## config.mk

```make
export PLATFORM = ihp-sg13g2
export DESIGN_NAME = fetch_stage
export DESIGN_NICKNAME = d
export VERILOG_FILES = /design/src/rtl/brisc_pkg.sv /design/src/rtl/fetch_line_buffer.sv /design/src/rtl/fetch_stage.sv
export SDC_FILE = /design/constraint.sdc
export NUM_CORES = 1
export LEC_CHECK = 0
export ABC_AREA = 1
export BUFFER_PORTS_ARGS = -buffer_cell sg13g2_buf_4
export CAP_MARGIN = 20
export CORE_MARGIN = 20
export CORE_UTILIZATION = 25
export CTS_BUF_LIST = sg13g2_buf_16
export CTS_CLUSTER_DIAMETER = 40
export DETAILED_ROUTE_END_ITERATION = 6
export HOLD_SLACK_MARGIN = 0.1
export SKIP_LAST_GASP = 1
export SLEW_MARGIN = 5
export SYNTH_ARGS = -nofsm -noshare
export SYNTH_HDL_FRONTEND = slang
export SYNTH_SLANG_ARGS = --single-unit
```

## constraint.sdc

```tcl
create_clock -name clk -period 2.15 [get_ports clk]
set_clock_uncertainty 0.15 [all_clocks]
set_input_delay 0.5375 -clock clk [delete_from_list [all_inputs] [get_ports clk]]
set_output_delay 0.5375 -clock clk [all_outputs]
set_load 0.02 [all_outputs]
```

## src/rtl/brisc_pkg.sv

```systemverilog
// Shared brisc core definitions: ISA widths, boot/trap vectors and fetch-stage types.
package brisc_pkg;

  localparam int ILEN           = 32;
  localparam int CACHE_LINE_LEN = 512;

  localparam logic [31:0] NOP       = 32'h0000_0013;
  localparam logic [31:0] PC_BOOT   = 32'h0000_1000;
  localparam logic [31:0] PC_EXCEPT = 32'h0000_2000;

  localparam int LINE_OFFSET_BITS = $clog2(CACHE_LINE_LEN / 8);
  localparam int WORDS_PER_LINE   = CACHE_LINE_LEN / ILEN;

  typedef enum logic [1:0] {
    FETCH_RUN  = 2'd0,
    FETCH_REQ  = 2'd1,
    FETCH_WAIT = 2'd2
  } fetch_state_e;

endpackage

```

## src/rtl/fetch_line_buffer.sv

```systemverilog
// Single-line instruction buffer: line/tag/valid storage, tag compare and word select.
module fetch_line_buffer #(
  parameter int ILEN           = 32,
  parameter int ADDRESS_BITS   = 32,
  parameter int CACHE_LINE_LEN = 512
) (
  input  logic                                              clk,
  input  logic                                              rst_n,
  input  logic                                              fill_en,
  input  logic [ADDRESS_BITS-$clog2(CACHE_LINE_LEN/8)-1:0]  fill_tag,
  input  logic [CACHE_LINE_LEN-1:0]                         fill_data,
  input  logic [ADDRESS_BITS-$clog2(CACHE_LINE_LEN/8)-1:0]  lookup_tag,
  input  logic [$clog2(CACHE_LINE_LEN/ILEN)-1:0]            word_sel,
  output logic                                              hit,
  output logic [ILEN-1:0]                                   word
);

  localparam int OFF_W = $clog2(CACHE_LINE_LEN / 8);
  localparam int TAG_W = ADDRESS_BITS - OFF_W;

  logic [CACHE_LINE_LEN-1:0] line_q;
  logic [TAG_W-1:0]          tag_q;
  logic                      valid_q;

  always_ff @(posedge clk or negedge rst_n) begin
    if (!rst_n) begin
      valid_q <= 1'b0;
    end else if (fill_en) begin
      valid_q <= 1'b1;
    end
  end

  // Line contents are only meaningful once valid_q is set, so they carry no reset.
  always_ff @(posedge clk) begin
    if (fill_en) begin
      line_q <= fill_data;
      tag_q  <= fill_tag;
    end
  end

  assign hit  = valid_q && (tag_q == lookup_tag);
  assign word = line_q[word_sel*ILEN +: ILEN];

endmodule

```

## src/rtl/fetch_stage.sv

```systemverilog
// brisc instruction fetch: PC, line refill FSM and registered F/D interface to decode.
module fetch_stage
  import brisc_pkg::*;
#(
  parameter int                      ILEN           = brisc_pkg::ILEN,
  parameter int                      ADDRESS_BITS   = 32,
  parameter int                      CACHE_LINE_LEN = 512,
  parameter logic [ADDRESS_BITS-1:0] PC_RESET       = PC_BOOT,
  parameter logic [ADDRESS_BITS-1:0] PC_TRAP        = PC_EXCEPT
) (
  input  logic                      clk,
  input  logic                      rst_n,
  input  logic                      stall_i,
  input  logic                      branch_taken_i,
  input  logic [ADDRESS_BITS-1:0]   branch_target_i,
  input  logic                      except_i,
  output logic                      mem_req_o,
  output logic [ADDRESS_BITS-1:0]   mem_addr_o,
  input  logic                      mem_ready_i,
  input  logic                      mem_resp_valid_i,
  input  logic [CACHE_LINE_LEN-1:0] mem_resp_data_i,
  output logic [ILEN-1:0]           instr_o,
  output logic [ADDRESS_BITS-1:0]   pc_o,
  output logic                      valid_o
);

  localparam int OFF_W = $clog2(CACHE_LINE_LEN / 8);
  localparam int SEL_W = $clog2(CACHE_LINE_LEN / ILEN);
  localparam int BYTE_W = $clog2(ILEN / 8);
  localparam logic [ADDRESS_BITS-1:0] LINE_MASK = ~((ADDRESS_BITS'(1) << OFF_W) - ADDRESS_BITS'(1));
  localparam logic [ADDRESS_BITS-1:0] WORD_MASK = ~((ADDRESS_BITS'(1) << BYTE_W) - ADDRESS_BITS'(1));

  fetch_state_e            state_q, state_d;
  logic [ADDRESS_BITS-1:0] pc_q;
  logic [ADDRESS_BITS-1:0] req_addr_q;
  logic [ADDRESS_BITS-1:0] redir_raw;
  logic [ADDRESS_BITS-1:0] redir_target;
  logic                    redir;
  logic                    fill_en;
  logic                    hit;
  logic [ILEN-1:0]         hit_word;

  logic [ILEN-1:0]         instr_p1;
  logic [ADDRESS_BITS-1:0] pc_p1;
  logic                    vld_p1;

  assign redir        = except_i | branch_taken_i;
  assign redir_raw    = except_i ? PC_TRAP : branch_target_i;
  assign redir_target = redir_raw & WORD_MASK;
  assign fill_en      = (state_q == FETCH_WAIT) && mem_resp_valid_i;

  fetch_line_buffer #(
    .ILEN           (ILEN),
    .ADDRESS_BITS   (ADDRESS_BITS),
    .CACHE_LINE_LEN (CACHE_LINE_LEN)
  ) u_line_buffer (
    .clk        (clk),
    .rst_n      (rst_n),
    .fill_en    (fill_en),
    .fill_tag   (req_addr_q[ADDRESS_BITS-1:OFF_W]),
    .fill_data  (mem_resp_data_i),
    .lookup_tag (pc_q[ADDRESS_BITS-1:OFF_W]),
    .word_sel   (pc_q[OFF_W-1 -: SEL_W]),
    .hit        (hit),
    .word       (hit_word)
  );

  // A redirect in RUN moves the PC instead of refilling the stale one.
  always_comb begin
    state_d = state_q;
    case (state_q)
      FETCH_RUN:  if (!redir && !hit)   state_d = FETCH_REQ;
      FETCH_REQ:  if (mem_ready_i)      state_d = FETCH_WAIT;
      FETCH_WAIT: if (mem_resp_valid_i) state_d = FETCH_RUN;
      default:                          state_d = FETCH_RUN;
    endcase
  end

  always_ff @(posedge clk or negedge rst_n) begin
    if (!rst_n) begin
      state_q    <= FETCH_RUN;
      req_addr_q <= '0;
    end else begin
      state_q <= state_d;
      if (state_q == FETCH_RUN && state_d == FETCH_REQ) begin
        req_addr_q <= pc_q & LINE_MASK;
      end
    end
  end

  assign mem_req_o  = (state_q == FETCH_REQ);
  assign mem_addr_o = req_addr_q;

  // ---- F/D register boundary (p1) ----
  always_ff @(posedge clk or negedge rst_n) begin
    if (!rst_n) begin
      pc_q     <= PC_RESET;
      instr_p1 <= NOP;
      pc_p1    <= PC_RESET;
      vld_p1   <= 1'b0;
    end else if (redir) begin
      pc_q     <= redir_target;
      instr_p1 <= NOP;
      pc_p1    <= redir_target;
      vld_p1   <= 1'b0;
    end else if (!stall_i) begin
      if (state_q == FETCH_RUN && hit) begin
        pc_q     <= pc_q + ADDRESS_BITS'(4);
        instr_p1 <= hit_word;
        pc_p1    <= pc_q;
        vld_p1   <= 1'b1;
      end else begin
        instr_p1 <= NOP;
        pc_p1    <= pc_q;
        vld_p1   <= 1'b0;
      end
    end
  end

  assign instr_o = instr_p1;
  assign pc_o    = pc_p1;
  assign valid_o = vld_p1;

endmodule

```

## ihp-sg13g2_excerpts/config.mk

```make
# Some lines of ihp-sg13g2/config.mk
# A value set with ?= is a default, which the design's own settings replace.
export DONT_USE_CELLS += \
sg13g2_lgcp_1 \
sg13g2_sighold \
sg13g2_slgcp_1 \
sg13g2_dfrbp_2
export MIN_ROUTING_LAYER    ?= Metal2
export MAX_ROUTING_LAYER    ?= Metal5
```

## ihp-sg13g2_excerpts/tech.lef

```lef
# Some lines of ihp-sg13g2/lef/sg13g2_tech.lef
LAYER Metal1
  TYPE ROUTING ;
  DIRECTION HORIZONTAL ;
  PITCH 0.42 ;
  WIDTH 0.16 ;
END Metal1
LAYER Metal2
  TYPE ROUTING ;
  DIRECTION VERTICAL ;
  PITCH 0.48 ;
  WIDTH 0.20 ;
END Metal2
LAYER Metal3
  TYPE ROUTING ;
  DIRECTION HORIZONTAL ;
  PITCH 0.42 ;
  WIDTH 0.20 ;
END Metal3
LAYER Metal4
  TYPE ROUTING ;
  DIRECTION VERTICAL ;
  PITCH 0.48 ;
  WIDTH 0.20 ;
END Metal4
LAYER Metal5
  TYPE ROUTING ;
  DIRECTION HORIZONTAL ;
  PITCH 0.42 ;
  WIDTH 0.20 ;
END Metal5
# Some lines of ihp-sg13g2/lef/sg13g2_stdcell.lef
SITE CoreSite
  CLASS CORE ;
  SIZE 0.48 BY 3.78 ;
END CoreSite
```

## ihp-sg13g2_excerpts/setRC.tcl

```tcl
# Some lines of ihp-sg13g2/setRC.tcl
# kohm/um and pF/um, for estimates until the routed wires are extracted.
set_layer_rc -layer Metal2 -resistance 2.53519E-03 -capacitance 1.69121E-04
set_layer_rc -layer Metal3 -resistance 1.54329E-03 -capacitance 1.82832E-04
set_layer_rc -layer Metal4 -resistance 6.31424E-04 -capacitance 1.66454E-04
set_layer_rc -layer Metal5 -resistance 6.84051E-04 -capacitance 8.57431E-05
set_wire_rc -signal -resistance 2.07259E-03 -capacitance 1.73072E-04
set_wire_rc -clock -resistance 2.48603E-03 -capacitance 1.44812E-04
```

## ihp-sg13g2_excerpts/cells.lib

```liberty
/* Parts of the Liberty data used for synthesis and timing (excerpt, values as in the source).
   Cells: for some kinds of gate, the type with the most instances after synthesis. It also covers
   part of the worst setup path after synthesis. Delay tables are given for some arcs of that path.
   The other tables are samples, cut to their first index points. Other cells, attributes and tables
   are omitted. */
/* ihp-sg13g2/lib/sg13g2_stdcell_typ_1p20V_25C.lib */
library (sg13g2_stdcell_typ_1p20V_25C) {
  delay_model : table_lookup;
  capacitive_load_unit (1,pf);
  leakage_power_unit : "1pW";
  time_unit : "1ns";
  voltage_unit : "1V";
  nom_temperature : 25;
  nom_voltage : 1.2;
  operating_conditions (sg13g2_stdcell_typ_1p20V_25C) {
    process : 1;
    temperature : 25;
    voltage : 1.2;
  }
  lu_table_template (TIMING_DELAY_7x7ds1) {
    variable_1 : input_net_transition;
    variable_2 : total_output_net_capacitance;
  }
  power_lut_template (passive_POWER_7x1ds1) {
    variable_1 : input_transition_time;
  }
  cell (sg13g2_buf_1) {
    area : 7.2576;
    cell_leakage_power : 110.317;
    pin (X) {
      direction : "output";
      function : "A";
    }
    pin (A) {
      direction : "input";
      capacitance : 0.00226339;
    }
  }
  cell (sg13g2_dfrbpq_1) {
    area : 48.9888;
    cell_leakage_power : 510.516;
    pin (Q) {
      direction : "output";
      function : "IQ";
    }
    pin (CLK) {
      direction : "input";
      capacitance : 0.00276968;
      internal_power () {
        rise_power (passive_POWER_7x1ds1) {
          index_1 ("0.0186, 0.0966");
          values ( \
            "0.0110468, 0.0106605" \
          );
        }
      }
    }
    pin (D) {
      direction : "input";
      capacitance : 0.00141962;
    }
    pin (RESET_B) {
      direction : "input";
      capacitance : 0.00508666;
    }
    ff (IQ,IQN) {
      clear : "RESET_B'";
      clocked_on : "CLK";
      next_state : "D";
    }
  }
  cell (sg13g2_mux2_1) {
    area : 18.144;
    cell_leakage_power : 246.339;
    pin (X) {
      direction : "output";
      function : "(!S*A0)+(S*A1)";
    }
    pin (A0) {
      direction : "input";
      capacitance : 0.00278055;
    }
    pin (A1) {
      direction : "input";
      capacitance : 0.00288461;
    }
    pin (S) {
      direction : "input";
      capacitance : 0.00505031;
    }
  }
  cell (sg13g2_nand3_1) {
    area : 9.072;
    pin (Y) {
      direction : "output";
      function : "!(A*B*C)";
      timing () {
        related_pin : "A";
        timing_sense : negative_unate;
        timing_type : combinational;
        cell_fall (TIMING_DELAY_7x7ds1) {
          index_1 ("0.0186, 0.0966, 0.174, 0.3294, 0.6408, 1.263, 2.5074");
          index_2 ("0.001, 0.0234, 0.039, 0.0648, 0.108, 0.18, 0.3");
          values ( \
            "0.0439296, 0.180243, 0.273306, 0.426913, 0.684112, 1.11264, 1.82685", \
            "0.0694206, 0.217081, 0.310674, 0.464647, 0.722055, 1.15111, 1.86538", \
            "0.0856332, 0.252329, 0.347774, 0.502035, 0.759518, 1.18809, 1.90242", \
            "0.108146, 0.311207, 0.416124, 0.575859, 0.834069, 1.2623, 1.97746", \
            "0.140848, 0.401689, 0.527262, 0.708536, 0.98259, 1.41476, 2.12781", \
            "0.187646, 0.531913, 0.692326, 0.915855, 1.23504, 1.70455, 2.43509", \
            "0.254861, 0.712685, 0.926169, 1.21319, 1.61689, 2.17871, 2.99382" \
          );
        }
      }
    }
    pin (A) {
      direction : "input";
      capacitance : 0.00287977;
    }
    pin (B) {
      direction : "input";
      capacitance : 0.00300949;
    }
    pin (C) {
      direction : "input";
      capacitance : 0.00297917;
    }
  }
  cell (sg13g2_nor2_2) {
    area : 10.8864;
    pin (Y) {
      direction : "output";
      function : "!(A+B)";
      timing () {
        related_pin : "A";
        timing_sense : negative_unate;
        timing_type : combinational;
        cell_rise (TIMING_DELAY_7x7ds1) {
          index_1 ("0.0186, 0.0966, 0.174, 0.3294, 0.6408, 1.263, 2.5074");
          index_2 ("0.001, 0.0234, 0.039, 0.0648, 0.108, 0.18, 0.3");
          values ( \
            "0.0393946, 0.106203, 0.15156, 0.226241, 0.351065, 0.55913, 0.905332", \
            "0.0627281, 0.136898, 0.183051, 0.258155, 0.383367, 0.591488, 0.938075", \
            "0.0745904, 0.16073, 0.209575, 0.286174, 0.411712, 0.620061, 0.966714", \
            "0.0886413, 0.198483, 0.254663, 0.338018, 0.468399, 0.678387, 1.02547", \
            "0.103554, 0.253653, 0.325128, 0.424193, 0.570256, 0.792368, 1.14477", \
            "0.12346, 0.326083, 0.422011, 0.551189, 0.728166, 0.984079, 1.36435", \
            "0.151259, 0.4223, 0.551574, 0.725507, 0.961217, 1.27751, 1.72753" \
          );
        }
      }
    }
    pin (A) {
      direction : "input";
      capacitance : 0.00580332;
    }
    pin (B) {
      direction : "input";
      capacitance : 0.00560432;
    }
  }
}
```

The excerpt's cells in the synthesized netlist.
Cells by type: dfrbpq_1 (count 660, total area 32332.6 um2); mux2_1 (count 450, total area 8164.8 um2); buf_1 (count 222, total area 1611.2 um2); nand3_1 (count 135, total area 1224.7 um2); nor2_2 (count 2, total area 21.8 um2); types not in the excerpt (24) (count 1302, total area 11404.0 um2); all cells (count 2771, total area 54759.0 um2).

Cell delays on the worst setup path before layout. Ideal clock, no wire load.

Path type: register to register. Launch clock arrival: 0.0000 ns.

Arc by arc: dfrbpq_1 (timing arc CLK->Q, transitions rise->rise, input slew 0.0000 ns, output load 0.0087 pF, arc delay 0.1698 ns, arrival at the output 0.1698 ns); buf_8 (timing arc A->X, transitions rise->rise, input slew 0.0467 ns, output load 0.0220 pF, arc delay 0.0778 ns, arrival at the output 0.2476 ns); nand2_2 (timing arc A->Y, transitions rise->fall, input slew 0.0258 ns, output load 0.0146 pF, arc delay 0.0600 ns, arrival at the output 0.3076 ns); nor2_2 (timing arc A->Y, transitions fall->rise, input slew 0.0558 ns, output load 0.0088 pF, arc delay 0.0750 ns, arrival at the output 0.3826 ns); nand4_1 (timing arc A->Y, transitions rise->fall, input slew 0.0610 ns, output load 0.0036 pF, arc delay 0.0921 ns, arrival at the output 0.4748 ns); buf_4 (timing arc A->X, transitions fall->fall, input slew 0.0831 ns, output load 0.0140 pF, arc delay 0.1025 ns, arrival at the output 0.5773 ns); nor3_2 (timing arc C->Y, transitions fall->rise, input slew 0.0280 ns, output load 0.0094 pF, arc delay 0.0870 ns, arrival at the output 0.6643 ns); nand4_1 (timing arc A->Y, transitions rise->fall, input slew 0.0983 ns, output load 0.0036 pF, arc delay 0.1049 ns, arrival at the output 0.7692 ns); buf_4 (timing arc A->X, transitions fall->fall, input slew 0.0882 ns, output load 0.0142 pF, arc delay 0.1051 ns, arrival at the output 0.8742 ns); nor3_2 (timing arc C->Y, transitions fall->rise, input slew 0.0282 ns, output load 0.0146 pF, arc delay 0.1110 ns, arrival at the output 0.9853 ns); nand4_1 (timing arc A->Y, transitions rise->fall, input slew 0.1303 ns, output load 0.0036 pF, arc delay 0.1132 ns, arrival at the output 1.0985 ns); buf_4 (timing arc A->X, transitions fall->fall, input slew 0.0935 ns, output load 0.0142 pF, arc delay 0.1077 ns, arrival at the output 1.2061 ns); nor3_2 (timing arc C->Y, transitions fall->rise, input slew 0.0285 ns, output load 0.0064 pF, arc delay 0.0739 ns, arrival at the output 1.2800 ns); nand4_1 (timing arc A->Y, transitions rise->fall, input slew 0.0802 ns, output load 0.0036 pF, arc delay 0.0988 ns, arrival at the output 1.3788 ns); buf_4 (timing arc A->X, transitions fall->fall, input slew 0.0857 ns, output load 0.0142 pF, arc delay 0.1039 ns, arrival at the output 1.4827 ns); nor3_2 (timing arc C->Y, transitions fall->rise, input slew 0.0282 ns, output load 0.0173 pF, arc delay 0.1233 ns, arrival at the output 1.6060 ns); nand3_1 (timing arc A->Y, transitions rise->fall, input slew 0.1468 ns, output load 0.0036 pF, arc delay 0.0981 ns, arrival at the output 1.7041 ns); buf_4 (timing arc A->X, transitions fall->fall, input slew 0.0756 ns, output load 0.0144 pF, arc delay 0.0991 ns, arrival at the output 1.8033 ns); o21ai_1 (timing arc A2->Y, transitions fall->rise, input slew 0.0280 ns, output load 0.0058 pF, arc delay 0.0957 ns, arrival at the output 1.8990 ns); a21oi_2 (timing arc A1->Y, transitions rise->fall, input slew 0.0959 ns, output load 0.0014 pF, arc delay 0.0645 ns, arrival at the output 1.9635 ns).

Arrival: 1.9635 ns. Data required time: 1.8756 ns. Slack: -0.0880 ns.

==> flow_summary.json <==
{
  "outcome": "complete, but fails checks",
  "violations": "fanout limit, setup timing",
  "rows": 123,
  "worst_slack_ns": -0.267,
  "maxCapViolCount": 0,
  "hold_class": "reg2reg",
  "timing.fmax_ghz": 0.414,
  "rrSetupSlack_ns": -0.27,
  "worstSetupPathType": "reg2reg",
  "synthXorXnorAreaFrac_pct": 0.159,
  "design_area_mm2": 0.0864,
  "boundaryPins": 649,
  "ant_nets": 0,
  "clk_latency_ns": 0.41,
  "crit_end": "pc_q[11]$_DFFE_PN0P_",
  "clock-root-buffer": "buf_16",
  "syn_area_mm2": 0.0548,
  "final_common_cell": "buf_4",
  "layout_common_cells": "buf_4 (658), dfrbpq_1 (651), tiehi (538)",
  "leakage_uw": 9.03,
  "diodes": 0,
  "place.gp.congestion": 0.626,
  "synth_mux_area_share_pct": 14.9,
  "avgSynthCellArea_um2": 19.8,
  "worstReg2RegStart": "pc_q[4]$_DFFE_PN0P_",
  "drv_fanout": 1,
  "grt_pass1_wl_um": 253000,
  "yosys.cell_types.count": 29,
  "slew_headroom_pct": 82.1,
  "dp_hpwl_um": 148000,
  "yosys_warnings": 1,
  "rsz0062_at_grt": "true",
  "synthTopCellsByArea": "dfrbpq_1 (59%), mux2_1 (15%), a21oi_1 (3.6%)",
  "first_pass_iters": 4,
  "syn_to_final_growth_pct": 57.8,
  "synth-compound-area-share_pct": 11.3,
  "finalPower_uw": 54800,
  "worstReg2RegEnd": "pc_q[11]$_DFFE_PN0P_",
  "io_buffer_count": 638,
  "die_w_um": 508,
  "setup_viol": 16,
  "cts_buffers": 199,
  "vdd.ir_drop.worst_uv": 12300,
  "fin_worst_hold_slack_ns": 0.138,
  "vias": 26800,
  "synthSimpleGateAreaFrac_pct": 9.74,
  "critPathRequiredTime_ns": 2.27,
  "via_per_inst": 5.54,
  "final_nets": 5265,
  "power_density_mw_per_mm2": 635,
  "syn_inst": 2771,
  "cts.sink_count": 660,
  "finalMaxSlewViolations": 0,
  "n_tap_cell": 0,
  "start_util_pct": 25.2,
  "post_drt_wl_per_cell_um": 38.1,
  "setup-tns-final_ns": -2.92,
  "fp.coreArea_mm2": 0.217,
  "drc": 0,
  "synth_comb_area_leader": "multiplexers",
  "reg2reg_depth": 24,
  "end_kind": "flip-flop",
  "grt_usage_pct": 9.02,
  "drtIter0Drc": 1399,
  "placedInstanceArea_mm2": 0.0700,
  "path_clk_slew_ns": 0.02,
  "routed_wl_um": 184000,
  "worst_pin_slew_ns": 0.450,
  "layout_min_cycle_time_ns": 2.42,
  "grt_overflow": 0,
  "synth_area_leader_cell": "dfrbpq_1",
  "cts_tree": "built",
  "crit_start": "pc_q[4]$_DFFE_PN0P_",
  "antenna_found_initial": 4,
  "die_area_mm2": 0.258,
  "cp-start-kind": "flip-flop",
  "drive_gt1_share_pct": 22.6,
  "min_period_over_period_pct": 112,
  "fp.dieH_um": 508,
  "grt_max_degree": 17,
  "synth-seq-cells": 660,
  "grt_pass1_vias": 28300,
  "crit_path_max_fanout": 3,
  "synth_top_area_share_pct": 59.0,
  "hold_viol": 0,
  "critical_path_arrival_ns": 2.53,
  "htree_num_levels": 5,
  "min_path_cells": 2,
  "ys_seq_area_share_pct": 59.0,
  "clk_path_buf_depth": 4
}
## layer usage
layer | vias to the layer above | GRT usage [%] | part of all wire (%) | routed length, um
Metal2 | 12200 | 20.7 | 49 | 90700
Metal5 | - | 0.0771 | 0.47 | 867
Metal3 | 767 | 15.4 | 47 | 86000
Metal4 | 58 | 0.373 | 3.5 | 6440
Metal1 | 13700 | - | - | -
## registers in the layout, summed over array words and instances (netlist names), 2 cells and up
register and count:
instr_o 32, mem_addr_o 26, pc_o 30, pc_q 30, state_q 2, u_line_buffer.line_q 512, u_line_buffer.tag_q 26
## power by group
part / internal, uW / total (uW) / switching [uW]
combinational: 4520 / 8170 / 3650
clock: 15400 / 21200 / 5840
sequential: 23600 / 25400 / 1870
total: 43500 / 54800 / 11400
## stage by stage
stage          std cells  utilization (%)  setup slack (ns)
4_1_cts             4815             39.6           -0.0614
2_1_floorplan       3315                -           -0.0879
6_report            4832             39.7            -0.267
3_3_place_gp        4161             32.2            -0.198
3_5_place_dp        4163             32.2            -0.191
5_1_grt             4832             39.7            -0.399
## layout make-up
cell class / count / area [um^2]
Clock buffer: 224 / 10200
Clock inverter: 95 / 797
Fill cell: 12800 / 131000
Inverter: 158 / 882
Multi-Input combinational cell: 1716 / 19800
Sequential cell: 660 / 32300
Tie cell: 546 / 3960
Timing Repair Buffer: 1433 / 18400
## repair_timing
item / in CTS / in global routing
resized for setup: 7 / 48
endpoints found under the setup margin: 22 / 56
setup buffers: 39 / 115
hold endpoints to repair: 294 / 3
hold buffers: 294 / 3
pin swaps: 4 / 22
## cell families (layout without fill, tap and decap cells)
| kind of cell | Yosys count | in the layout |
|---|---|---|
| compound gates | 616 | 616 |
| xor+xnor | 6 | 6 |
| buf+inv | 393 | 1910 |
| flops | 660 | 660 |
| mux | 450 | 450 |
| other cells | 2 | 546 |
| simple gates | 644 | 644 |
## cell usage after synthesis
cell type,number
nor4_1,7
nor3_1,7
a21oi_2,3
buf_2,4
a21o_1,8
a22oi_1,132
buf_1,222
nand2b_1,105
a21oi_1,219
nor3_2,4
nor2_2,2
o21ai_1,200
xor2_1,6
tiehi,1
tielo,1
nor2b_1,5
nand2_2,3
nand3_1,135
nand2_1,160
inv_1,158
buf_4,6
nand4_1,15
dfrbpq_1,660
mux2_1,450
nor2_1,171
buf_8,3
nor4_2,1
a221oi_1,54
and2_1,29
## worst min-delay path by stage
stage | from | endpoint
finish | instr_o[1]$_DFFE_PN1P_ | instr_o[1]$_DFFE_PN1P_
global route | mem_resp_data_i[453] | u_line_buffer.line_q[453]$_DFFE_PP_
CTS | mem_resp_data_i[467] | u_line_buffer.line_q[467]$_DFFE_PP_
detailed placement | instr_o[1]$_DFFE_PN1P_ | instr_o[1]$_DFFE_PN1P_
global placement | u_line_buffer.line_q[312]$_DFFE_PP_ | u_line_buffer.line_q[312]$_DFFE_PP_
floorplan | u_line_buffer.valid_q$_DFFE_PN0P_ | u_line_buffer.valid_q$_DFFE_PN0P_
## worst max-delay path: stages (launching register included)
cell      delay (ns)
dfrbpq_2        0.19
nand2_2         0.06
nor2_2          0.11
nand4_1         0.12
buf_2           0.11
nor3_2          0.09
buf_1           0.10
buf_1           0.08
buf_1           0.08
buf_1           0.07
buf_1           0.07
buf_1           0.07
buf_1           0.07
buf_1           0.07
buf_1           0.06
buf_1           0.06
buf_1           0.06
buf_1           0.07
buf_1           0.08
buf_1           0.09
inv_2           0.04
nor2_2          0.10
buf_1           0.11
a21o_1          0.11
a22oi_1         0.07
Power figures use the tool's default switching activity.
